### src/rtl/mem_pkg.sv
// Shared encodings and lane helpers for the MEM-stage access unit.
// Little-endian lanes: byte n = [8n+7:8n], half 0 = [15:0], half 1 = [31:16].
package mem_pkg;

  localparam int MEM_DATA_WIDTH = 32;
  localparam int MEM_ADDR_WIDTH = 32;
  localparam int MEM_CNT_WIDTH  = 16;

  typedef enum logic [1:0] {
    MS_WORD = 2'b00,
    MS_HALF = 2'b01,
    MS_BYTE = 2'b10,
    MS_RSVD = 2'b11
  } memSizeT;

  typedef enum logic {
    ST_IDLE  = 1'b0,
    ST_WRITE = 1'b1
  } rmwStateT;

  // The reserved size encoding behaves exactly like a word access.
  function automatic logic isMisaligned(input logic [1:0] size, input logic [1:0] addrLo);
    logic mis;
    case (size)
      MS_HALF: mis = addrLo[0];
      MS_BYTE: mis = 1'b0;
      default: mis = (addrLo != 2'b00);
    endcase
    return mis;
  endfunction

  function automatic logic isSubWord(input logic [1:0] size);
    return (size == MS_HALF) || (size == MS_BYTE);
  endfunction

  // Replace the addressed lane of oldWord with the low bits of newData.
  function automatic logic [31:0] mergeLane(input logic [31:0] oldWord,
                                            input logic [31:0] newData,
                                            input logic [1:0]  addrLo,
                                            input logic [1:0]  size);
    logic [31:0] merged;
    merged = oldWord;
    case (size)
      MS_BYTE: merged[{addrLo, 3'b000} +: 8]       = newData[7:0];
      MS_HALF: merged[{addrLo[1], 4'b0000} +: 16]  = newData[15:0];
      default: merged = newData;
    endcase
    return merged;
  endfunction

endpackage

### src/rtl/mem_access_unit_if.sv
// Bundle of the EX/MEM request, MEM/WB response and DataMemory signals.
// The access unit is the slave; pipeline plus memory together act as master.
interface mem_access_unit_if #(
  parameter int DATA_WIDTH = mem_pkg::MEM_DATA_WIDTH,
  parameter int ADDR_WIDTH = mem_pkg::MEM_ADDR_WIDTH,
  parameter int CNT_WIDTH  = mem_pkg::MEM_CNT_WIDTH
);

  logic [ADDR_WIDTH-1:0] Address;
  logic [DATA_WIDTH-1:0] WriteData;
  logic                  MemRead;
  logic                  MemWrite;
  logic [1:0]            MemSize;
  logic                  LoadSigned;

  logic [DATA_WIDTH-1:0] ReadData;
  logic                  Stall;
  logic                  MisalignErr;
  logic [CNT_WIDTH-1:0]  RmwCount;

  logic [ADDR_WIDTH-1:0] DM_Address;
  logic [DATA_WIDTH-1:0] DM_WriteData;
  logic                  DM_MemWrite;
  logic                  DM_MemRead;
  logic [DATA_WIDTH-1:0] DM_ReadData;

  modport slave (
    input  Address, WriteData, MemRead, MemWrite, MemSize, LoadSigned, DM_ReadData,
    output ReadData, Stall, MisalignErr, RmwCount,
           DM_Address, DM_WriteData, DM_MemWrite, DM_MemRead
  );

  modport master (
    output Address, WriteData, MemRead, MemWrite, MemSize, LoadSigned, DM_ReadData,
    input  ReadData, Stall, MisalignErr, RmwCount,
           DM_Address, DM_WriteData, DM_MemWrite, DM_MemRead
  );

endinterface

### src/rtl/load_extract.sv
// Combinational load lane select with sign/zero extension of the selected
// byte or halfword; word and reserved sizes pass the memory word through.
module load_extract
  import mem_pkg::*;
#(
  parameter int DATA_WIDTH = MEM_DATA_WIDTH
) (
  input  logic [DATA_WIDTH-1:0] word,
  input  logic [1:0]            addrLo,
  input  logic [1:0]            size,
  input  logic                  isSigned,
  output logic [DATA_WIDTH-1:0] result
);

  localparam int LANES = DATA_WIDTH / 8;

  logic [7:0]  byteLane [LANES];
  logic [15:0] halfLane [LANES/2];
  logic [7:0]  selByte;
  logic [15:0] selHalf;

  genvar gi;
  generate
    for (gi = 0; gi < LANES; gi++) begin : gByte
      assign byteLane[gi] = word[8*gi +: 8];
    end
    for (gi = 0; gi < LANES/2; gi++) begin : gHalf
      assign halfLane[gi] = word[16*gi +: 16];
    end
  endgenerate

  always_comb begin
    selByte = byteLane[addrLo];
    selHalf = halfLane[addrLo[1]];
    case (size)
      MS_BYTE: result = {{(DATA_WIDTH-8){isSigned & selByte[7]}}, selByte};
      MS_HALF: result = {{(DATA_WIDTH-16){isSigned & selHalf[15]}}, selHalf};
      default: result = word;
    endcase
  end

endmodule

### src/rtl/mem_access_unit.sv
// MEM-stage access unit: zero-latency loads, pass-through word stores and a
// two-state read-modify-write sequence for byte/halfword stores.
module mem_access_unit
  import mem_pkg::*;
#(
  parameter int DATA_WIDTH = MEM_DATA_WIDTH,
  parameter int ADDR_WIDTH = MEM_ADDR_WIDTH,
  parameter int CNT_WIDTH  = MEM_CNT_WIDTH
) (
  input  logic              Clk,
  input  logic              Reset,
  mem_access_unit_if.slave  bus
);

  rmwStateT              stateReg;
  logic [DATA_WIDTH-1:0] mergeReg;
  logic [ADDR_WIDTH-1:0] addrReg;
  logic [CNT_WIDTH-1:0]  rmwCountReg;

  logic                  isStore;
  logic                  isLoad;
  logic                  subWord;
  logic                  misaligned;
  logic                  startRmw;
  logic [ADDR_WIDTH-1:0] alignedAddr;
  logic [DATA_WIDTH-1:0] loadValue;

  // A request with both strobes set is a store.
  assign isStore     = bus.MemWrite;
  assign isLoad      = bus.MemRead && !bus.MemWrite;
  assign subWord     = isSubWord(bus.MemSize);
  assign misaligned  = (isStore || isLoad) && isMisaligned(bus.MemSize, bus.Address[1:0]);
  assign alignedAddr = {bus.Address[ADDR_WIDTH-1:2], 2'b00};
  assign startRmw    = (stateReg == ST_IDLE) && isStore && subWord && !misaligned;

  load_extract #(
    .DATA_WIDTH (DATA_WIDTH)
  ) uExtract (
    .word     (bus.DM_ReadData),
    .addrLo   (bus.Address[1:0]),
    .size     (bus.MemSize),
    .isSigned (bus.LoadSigned),
    .result   (loadValue)
  );

  always_ff @(posedge Clk or posedge Reset) begin
    if (Reset) begin
      stateReg    <= ST_IDLE;
      mergeReg    <= '0;
      addrReg     <= '0;
      rmwCountReg <= '0;
    end else begin
      case (stateReg)
        ST_IDLE: begin
          if (startRmw) begin
            mergeReg <= mergeLane(bus.DM_ReadData, bus.WriteData,
                                  bus.Address[1:0], bus.MemSize);
            addrReg  <= alignedAddr;
            stateReg <= ST_WRITE;
          end
        end
        ST_WRITE: begin
          // The merged word commits at this edge; the counter saturates.
          if (rmwCountReg != '1) begin
            rmwCountReg <= rmwCountReg + CNT_WIDTH'(1);
          end
          stateReg <= ST_IDLE;
        end
        default: stateReg <= ST_IDLE;
      endcase
    end
  end

  assign bus.RmwCount = rmwCountReg;

  // Reset forces every strobe low at once so an in-flight RMW never writes.
  always_comb begin
    bus.ReadData     = '0;
    bus.Stall        = 1'b0;
    bus.MisalignErr  = 1'b0;
    bus.DM_Address   = '0;
    bus.DM_WriteData = '0;
    bus.DM_MemWrite  = 1'b0;
    bus.DM_MemRead   = 1'b0;
    if (!Reset) begin
      if (stateReg == ST_WRITE) begin
        bus.DM_Address   = addrReg;
        bus.DM_WriteData = mergeReg;
        bus.DM_MemWrite  = 1'b1;
      end else begin
        bus.DM_Address = alignedAddr;
        if (misaligned) begin
          bus.MisalignErr = 1'b1;
        end else if (isStore) begin
          if (subWord) begin
            bus.DM_MemRead = 1'b1;
            bus.Stall      = 1'b1;
          end else begin
            bus.DM_MemWrite  = 1'b1;
            bus.DM_WriteData = bus.WriteData;
          end
        end else if (isLoad) begin
          bus.DM_MemRead = 1'b1;
          bus.ReadData   = loadValue;
        end
      end
    end
  end

endmodule

### src/flat_wrapper.sv
// flat-port wrapper written by rule: the top's interface ports become plain ports
module mem_access_unit_flat import mem_pkg::*;
#(
  parameter int DATA_WIDTH = MEM_DATA_WIDTH,
  parameter int ADDR_WIDTH = MEM_ADDR_WIDTH,
  parameter int CNT_WIDTH  = MEM_CNT_WIDTH
)
  (Clk, Reset, bus_Address, bus_WriteData, bus_MemRead, bus_MemWrite, bus_MemSize, bus_LoadSigned, bus_DM_ReadData, bus_ReadData, bus_Stall, bus_MisalignErr, bus_RmwCount, bus_DM_Address, bus_DM_WriteData, bus_DM_MemWrite, bus_DM_MemRead);
  mem_access_unit_if #(.DATA_WIDTH(DATA_WIDTH), .ADDR_WIDTH(ADDR_WIDTH), .CNT_WIDTH(CNT_WIDTH)) bus_i ();
  input  logic Clk;
  input  logic Reset;
  input wire logic [$bits(bus_i.Address)-1:0] bus_Address;
  input wire logic [$bits(bus_i.WriteData)-1:0] bus_WriteData;
  input wire logic [$bits(bus_i.MemRead)-1:0] bus_MemRead;
  input wire logic [$bits(bus_i.MemWrite)-1:0] bus_MemWrite;
  input wire logic [$bits(bus_i.MemSize)-1:0] bus_MemSize;
  input wire logic [$bits(bus_i.LoadSigned)-1:0] bus_LoadSigned;
  input wire logic [$bits(bus_i.DM_ReadData)-1:0] bus_DM_ReadData;
  output wire logic [$bits(bus_i.ReadData)-1:0] bus_ReadData;
  output wire logic [$bits(bus_i.Stall)-1:0] bus_Stall;
  output wire logic [$bits(bus_i.MisalignErr)-1:0] bus_MisalignErr;
  output wire logic [$bits(bus_i.RmwCount)-1:0] bus_RmwCount;
  output wire logic [$bits(bus_i.DM_Address)-1:0] bus_DM_Address;
  output wire logic [$bits(bus_i.DM_WriteData)-1:0] bus_DM_WriteData;
  output wire logic [$bits(bus_i.DM_MemWrite)-1:0] bus_DM_MemWrite;
  output wire logic [$bits(bus_i.DM_MemRead)-1:0] bus_DM_MemRead;
  assign bus_i.Address = bus_Address;
  assign bus_i.WriteData = bus_WriteData;
  assign bus_i.MemRead = bus_MemRead;
  assign bus_i.MemWrite = bus_MemWrite;
  assign bus_i.MemSize = bus_MemSize;
  assign bus_i.LoadSigned = bus_LoadSigned;
  assign bus_i.DM_ReadData = bus_DM_ReadData;
  assign bus_ReadData = bus_i.ReadData;
  assign bus_Stall = bus_i.Stall;
  assign bus_MisalignErr = bus_i.MisalignErr;
  assign bus_RmwCount = bus_i.RmwCount;
  assign bus_DM_Address = bus_i.DM_Address;
  assign bus_DM_WriteData = bus_i.DM_WriteData;
  assign bus_DM_MemWrite = bus_i.DM_MemWrite;
  assign bus_DM_MemRead = bus_i.DM_MemRead;
  mem_access_unit #(.DATA_WIDTH(DATA_WIDTH), .ADDR_WIDTH(ADDR_WIDTH), .CNT_WIDTH(CNT_WIDTH)) u_core (.Clk(Clk), .Reset(Reset), .bus(bus_i));
endmodule
### config.mk
export PLATFORM = ihp-sg13g2
export DESIGN_NAME = mem_access_unit_flat
export DESIGN_NICKNAME = d
export VERILOG_FILES = /design/src/rtl/mem_pkg.sv /design/src/rtl/mem_access_unit_if.sv /design/src/rtl/load_extract.sv /design/src/rtl/mem_access_unit.sv /design/src/flat_wrapper.sv
export SDC_FILE = /design/constraint.sdc
export NUM_CORES = 1
export LEC_CHECK = 0
export BUFFER_PORTS_ARGS = -buffer_cell sg13g2_buf_2
export CAP_MARGIN = 10
export CORE_MARGIN = 18
export CORE_UTILIZATION = 53
export CTS_CLUSTER_DIAMETER = 50
export CTS_CLUSTER_SIZE = 4
export DETAILED_ROUTE_END_ITERATION = 8
export GPL_TIMING_DRIVEN = 0
export PLACE_DENSITY = 0.91
export SYNTH_ARGS = -nofsm -noshare
export SYNTH_HDL_FRONTEND = slang
export SYNTH_SLANG_ARGS = --single-unit
### constraint.sdc
create_clock -name Clk -period 4 [get_ports Clk]
set_clock_uncertainty 0.1 [all_clocks]
set_input_delay 0.8 -clock Clk [delete_from_list [all_inputs] [get_ports Clk]]
set_output_delay 0.8 -clock Clk [all_outputs]
set_load 0.01 [all_outputs]
==> reports/qor.txt, run 1 <==
outcome -> complete, but fails checks
violated checks -> fanout limit
Post-CTS Setup Bufs -> 0
CTS buffer count -> 17
synth warn -> 1
antenna violations before repair -> 0
worst path cell trace -> buf_2 > buf_8 > buf_1 > xnor2_1 > nand3_1 > nand2b_1 > nand2_2 > buf_8 > buf_1 > nor2_2 > buf_2
final-report setup violation count -> 0
share of the synthesized area in the top cell type -> 37.6%
Vias -> 6382
Slew Viols, Final -> 0
die width -> 175 µm
via count of the first global-routing pass -> 6295
most frequent cells in the layout -> 235 x buf_2, 110 x a21oi_1, 94 x nand2_1, 88 x buf_1, 79 x dfrbpq_1
reg2reg start -> u_core.stateReg
gr usage total -> 13.8%
Max Cap Violations -> 0
VDD IR max -> 3.83 mV
Final Cycle Share -> 81.1%
reg-to-reg slack, setup -> 2340 ps
Worst-path clk slew -> 30 ps
WL Metal4 -> 2560 µm
min Tclk post-route -> 3240 ps
Synth area leader -> dfrbpq_1
RSZ-0062 raised after global routing -> no
GRT overflow -> 0
Place WS -> 768 ps
Core Region -> 18900 µm²
post-DP HPWL -> 25800 µm
Nets -> 1095
max-fanout violation count -> 1
Critical Path Source -> bus_MemSize[0]
Fin. Hold Viols -> 0
drt pass-1 iters -> 5
DIE HEIGHT -> 175 µm
Tapcell Cnt -> 0
total length of routed wires -> 31900 µm
CP peak stage delay -> 290 ps
footprint of the multi-input gates -> 5700 µm²
commonest non-fill, non-tap cell in the layout -> buf_2
Post-Place Cell Area -> 12700 µm²
wl on Metal2 -> 14900 µm
Top Ports -> 219
Die ar. -> 30700 µm²
Worst Path Max Fanout -> 8
Cells after Synth -> 697
Final ANT Viol Nets -> 0
Setup Total Neg Slack -> 0 ps
DRT iter0 DRCs -> 635
leading post-synthesis cells by cell area -> dfrbpq_1 38%, mux2_1 10%, a21oi_1 9.7%
GPL Wtd Cong -> 0.610
Slew HR -> 85.8%
CTS sink cnt -> 79
Syn Std Cell Area -> 10300 µm²
Starting Density -> 54.5%
CP Launch Type -> primary input
Seq/Total Area, Yosys -> 37.6%
Worst-Margin Slew -> 356 ps
diode count -> 0
worst hold slack -> 184 ps
Reg2Reg Capture Point -> u_core.addrReg[9]
number of port buffers -> 213
register area -> 3870 µm²
WL Metal3 -> 14300 µm
arrival time worst endpoint -> 2340 ps
post-route cell area -> 13400 µm²
Resized Gates After CTS -> 0
first-pass GRT wire length -> 46900 µm
total chip power -> 0.00266 W
CTS tree -> done
Layout area overhead -> 30.6%
detailed-route DRC error count -> 0
Netlist cell types -> 31
clk buf depth -> 2
FP Rows -> 36
Root Buffer Master -> buf_8
P_leak -> 444 nW
PwrDens -> 198 nW/µm²
largest net degree at the start of global routing -> 17
final worst slack -> 757 ps
share of layout cells above drive strength 1 -> 30.5%
Yosys reg bits -> 79
Max Freq -> 308 MHz
Critical Path End Type -> output port
crit path to -> bus_DM_WriteData[3]
R2R cell count -> 8
WL per Instance -> 32.2 µm
CP required -> 3100 ps
worst hold path type -> flop to flop
slowest cell on the critical path -> xnor2_1
Via density -> 6.44
filler cell count -> 898
Synth Area per Inst -> 14.8 µm²
CTS HTree Levels -> 4
critical path class -> primary input to output port
cts hold-fix bufs -> 0
later-pin clock latency in the skew report -> 290 ps
==> worst min-delay path by stage <==
stage / to / from / cells past startpoint / slack (ps)
2_1_floorplan: u_core.mergeReg[10] / u_core.mergeReg[10] / 2 / 160
3_3_place_gp: u_core.mergeReg[11] / u_core.mergeReg[11] / 2 / 170
3_5_place_dp: u_core.mergeReg[17] / u_core.mergeReg[17] / 2 / 180
4_1_cts: u_core.mergeReg[12] / u_core.mergeReg[12] / 2 / 190
5_1_grt: u_core.mergeReg[15] / u_core.mergeReg[15] / 2 / 200
6_report: u_core.mergeReg[17] / u_core.mergeReg[17] / 2 / 180
==> Yosys cell counts (all sizes together) <==
cell and number:
a21o 2, a21oi 110, a221oi 8, a22oi 40, and2 10, and3 2
and4 1, buf 63, dfrbpq 79, inv 11, mux2 57, mux4 8
nand2 95, nand2b 42, nand3 19, nand3b 1, nand4 5, nor2 54
nor2b 52, nor4 1, o21ai 33, tielo 1, xnor2 3
==> metal layers <==
metal   track usage (%)  vias to the layer above  part of all wire (%)
Metal3             21.4                      397                    45
Metal1                -                     3083                     -
Metal2             34.3                     2878                    47
Metal5            0.194                        -                  0.61
Metal4            0.840                       24                   8.0
==> sequential cells by signal, indices dropped and copies added, names as in the netlist <==
name                 flops
u_core.addrReg          30
u_core.mergeReg         32
u_core.bus.RmwCount     16
u_core.stateReg          1
==> worst max-delay path, delay by kind of cell <==
kind	cells	cell delay [ps]
buffers and inverters	6	760
and+or+nand+nor	4	480
xor gates and xnor gates	1	290
==> cell type report <==
type / count / area share, %
multi-input combinational: 543 / 42.4
sequential: 79 / 28.8
timing repair buffer: 275 / 17.7
clock buffer: 17 / 5.58
buffer: 63 / 4.78
inverter: 11 / 0.500
tie: 2 / 0.108
clock inverter: 1 / 0.0405
==> through the flow <==
step                      std cells  utilization [%]
final                           991             71.1
after global routing            991             71.1
after CTS                       991             71.1
after detailed placement        973             67.1
after global placement          911             64.8
after floorplan                 698                -
==> logic make-up after synthesis <==
logic type | count (synthesis) | share of synthesized area, %
and+or+nand+nor | 282 | 23.7
AOI/OAI and AO/OA | 193 | 18.2
DFF | 79 | 37.6
buffers and inverters | 74 | 6.90
muxes | 65 | 13.0
xor gates and xnor gates | 3 | 0.423
other | 1 | 0.0706
==> report_power, final <==
group	switching [W]	internal, W
Sequential	0.0000661	0.00128
Combinational	0.000236	0.000221
Clock	0.000258	0.000598
Total	0.000559	0.00210
Note: power is estimated with default switching activity, not from simulation.
==> run 2: changes to the inputs <==
--- a/config.mk
+++ b/config.mk
@@ -8,12 +8,12 @@
 export BUFFER_PORTS_ARGS = -buffer_cell sg13g2_buf_2
 export CAP_MARGIN = 10
 export CORE_MARGIN = 18
-export CORE_UTILIZATION = 53
+export CORE_UTILIZATION = 48
 export CTS_CLUSTER_DIAMETER = 50
 export CTS_CLUSTER_SIZE = 4
 export DETAILED_ROUTE_END_ITERATION = 8
 export GPL_TIMING_DRIVEN = 0
-export PLACE_DENSITY = 0.91
+export PLACE_DENSITY = 0.87
 export SYNTH_ARGS = -nofsm -noshare
 export SYNTH_HDL_FRONTEND = slang
 export SYNTH_SLANG_ARGS = --single-unit
==> constraint.sdc (replaced) <==
create_clock -name Clk -period 2.7 [get_ports Clk]
set_clock_uncertainty 0.1 [all_clocks]
set_input_delay 0.54 -clock Clk [delete_from_list [all_inputs] [get_ports Clk]]
set_output_delay 0.54 -clock Clk [all_outputs]
set_load 0.01 [all_outputs]
==> run 2 against run 1 <==
  * The run still ends with fanout limit unresolved
  * Global-route usage decreased by 1.7 points
  * Clock-buffer cell count unchanged
  * Design area about the same
  * Highest routed layer unchanged
  * First-iteration DRC count decreased by 9.1%
==> reports/qor.txt, run 2 (synthesis results as in run 1) <==
WL per Instance -> 30.9 µm
CP Launch Type -> primary input
CTS buffer count -> 17
first-pass GRT wire length -> 45400 µm
Top reg by flops -> u_core.mergeReg
min Tclk post-route -> 2590 ps
Setup Total Neg Slack -> 0 ps
CTS sink cnt -> 79
CTS tree -> done
worst path cell trace -> buf_2 > buf_8 > buf_1 > xnor2_1 > nand3_1 > nand2b_1 > nand2_2 > buf_8 > buf_1 > nor2_2 > buf_2
global routing usage on Metal2 -> 28.9%
Fin. Hold Viols -> 0
Final ANT Viol Nets -> 0
combinational power share -> 17.0%
GRT Max-Usage Layer -> Metal2
Largest register FFs -> 32
largest net degree at the start of global routing -> 17
GRT overflow -> 0
worst path bufs/invs -> 6
Clk pwr share -> 32.2%
post-DP HPWL -> 25100 µm
NetSw -> 0.000811 W
antenna violations before repair -> 0
via count of the first global-routing pass -> 6289
Max Cap Violations -> 0
CP required -> 2060 ps
PwrDens -> 292 nW/µm²
GPL Wtd Cong -> 0.624
Tapcell Cnt -> 0
slowest cell on the critical path -> buf_1
commonest non-fill, non-tap cell in the layout -> buf_2
gr usage total -> 12.1%
die width -> 182 µm
Non-Filler Instances -> 992
Slew HR -> 86.0%
Nets -> 1096
share of layout cells above drive strength 1 -> 30.7%
final-report setup violation count -> 0
Critical Path End Type -> output port
Root Buffer Master -> buf_8
number of port buffers -> 213
CP top delay family -> buffers and inverters
Final Cycle Share -> 96.1%
violated checks -> fanout limit
Top Ports -> 219
most frequent cells in the layout -> 237 x buf_2, 110 x a21oi_1, 94 x nand2_1, 87 x buf_1, 79 x dfrbpq_1
RSZ-0062 raised after global routing -> no
later-pin clock latency in the skew report -> 290 ps
filler cell count -> 1095
critical path class -> primary input to output port
FP Rows -> 38
detailed-route DRC error count -> 0
total length of routed wires -> 30600 µm
Crit path depth -> 11
Layout area overhead -> 30.7%
R2R cell count -> 8
switching share of power -> 20.7%
dpl cells -> 972
outcome -> complete, but fails checks
internal power -> 0.00311 W
footprint of the multi-input gates -> 5700 µm²
arrival time worst endpoint -> 1950 ps
VDD IR max -> 2.88 mV
Vias -> 6166
GR Util Metal3 -> 20.1%
Worst-Margin Slew -> 350 ps
worst hold stages -> 2
Die ar. -> 33300 µm²
DIE HEIGHT -> 182 µm
CP peak stage delay -> 220 ps
DRT iter0 DRCs -> 577
Via density -> 6.22
diode count -> 0
Worst Path Max Fanout -> 8
register area -> 3870 µm²
Core Region -> 21000 µm²
max-fanout violation count -> 1
sequential share of power -> 50.8%
CTS HTree Levels -> 4
drt pass-1 iters -> 5
GRT Metal4 Usage -> 0.461%
worst hold path type -> flop to flop
cts hold-fix bufs -> 0
P_leak -> 565 nW
Starting Density -> 49.1%
clk buf depth -> 2
Slew Viols, Final -> 0
Worst-path clk slew -> 30 ps
Max Freq -> 386 MHz
==> run 2: cell types whose count changed in the layout (fill, tap and decap cells not counted), sizes merged <==
| cell | change |
|---|---|
| buf | +1 |
==> run 2: final timing paths <==
check                                     from                      end  slack (ps)
max                             bus_MemSize[0]     bus_DM_WriteData[21]         110
min                        u_core.mergeReg[23]      u_core.mergeReg[23]         190
max reg2reg                    u_core.stateReg        u_core.addrReg[9]        1020
min reg2reg                u_core.mergeReg[23]      u_core.mergeReg[23]         190
max in group asynchronous                Reset  u_core.bus.RmwCount[11]        1300
min in group asynchronous                Reset       u_core.mergeReg[3]         610
==> run 2: timing repair <==
action | CTS | global route
setup buffers | 1 | 1
pin swaps | 1 | 0
setup endpoints to repair | 11 | 20
gates resized for setup | 0 | 2
==> run 2: final cells by class <==
type / instances / area share (%)
Buffer: 63 / 4.78
Tie cell: 2 / 0.108
Inverter: 11 / 0.513
Clock buffer: 17 / 5.57
Timing Repair Buffer: 276 / 17.8
Clock inverter: 1 / 0.0405
Sequential cell: 79 / 28.8
Multi-Input combinational cell: 543 / 42.4
==> run 2: stage by stage <==
step                      area (µm²)  power, W  hold slack [ps]  utilization (%)  setup WS, ps
after global routing           13400   0.00405              198             64.1          4.05
after detailed placement       12700   0.00266              178             60.4         -32.1
after CTS                      13400   0.00393              186             64.1          98.8
after floorplan                10300   0.00237              163                -           275
after global placement         12200   0.00261              172             58.3          -231
final                          13400   0.00392              187             64.1           106
==> run 2: worst register-to-register path, stage by stage (launching register included) <==
cell	delay, ps
dfrbpq_1	170
buf_1	140
nand3b_1	100
buf_2	110
buf_4	110
buf_1	220
buf_4	180
buf_1	210
mux2_1	220
==> run 2: per-layer routing <==
| layer | part of all wire, % | routed length, µm |
|---|---|---|
| Metal5 | 0.11 | 34 |
| Metal3 | 47 | 14400 |
| Metal2 | 47 | 14400 |
| Metal4 | 5.8 | 1790 |
==> run 2: power by group through the flow <==
| stage | registers, W | clock network (W) | logic (W) |
|---|---|---|---|
| 3_3_place_gp | 0.00200 | 0 | 0.000616 |
| 5_1_grt | 0.00201 | 0.00132 | 0.000726 |
| 4_1_cts | 0.00199 | 0.00127 | 0.000661 |
| 6_report | 0.00199 | 0.00126 | 0.000667 |
| 2_1_floorplan | 0.00198 | 0 | 0.000392 |
| 3_5_place_dp | 0.00200 | 0 | 0.000655 |
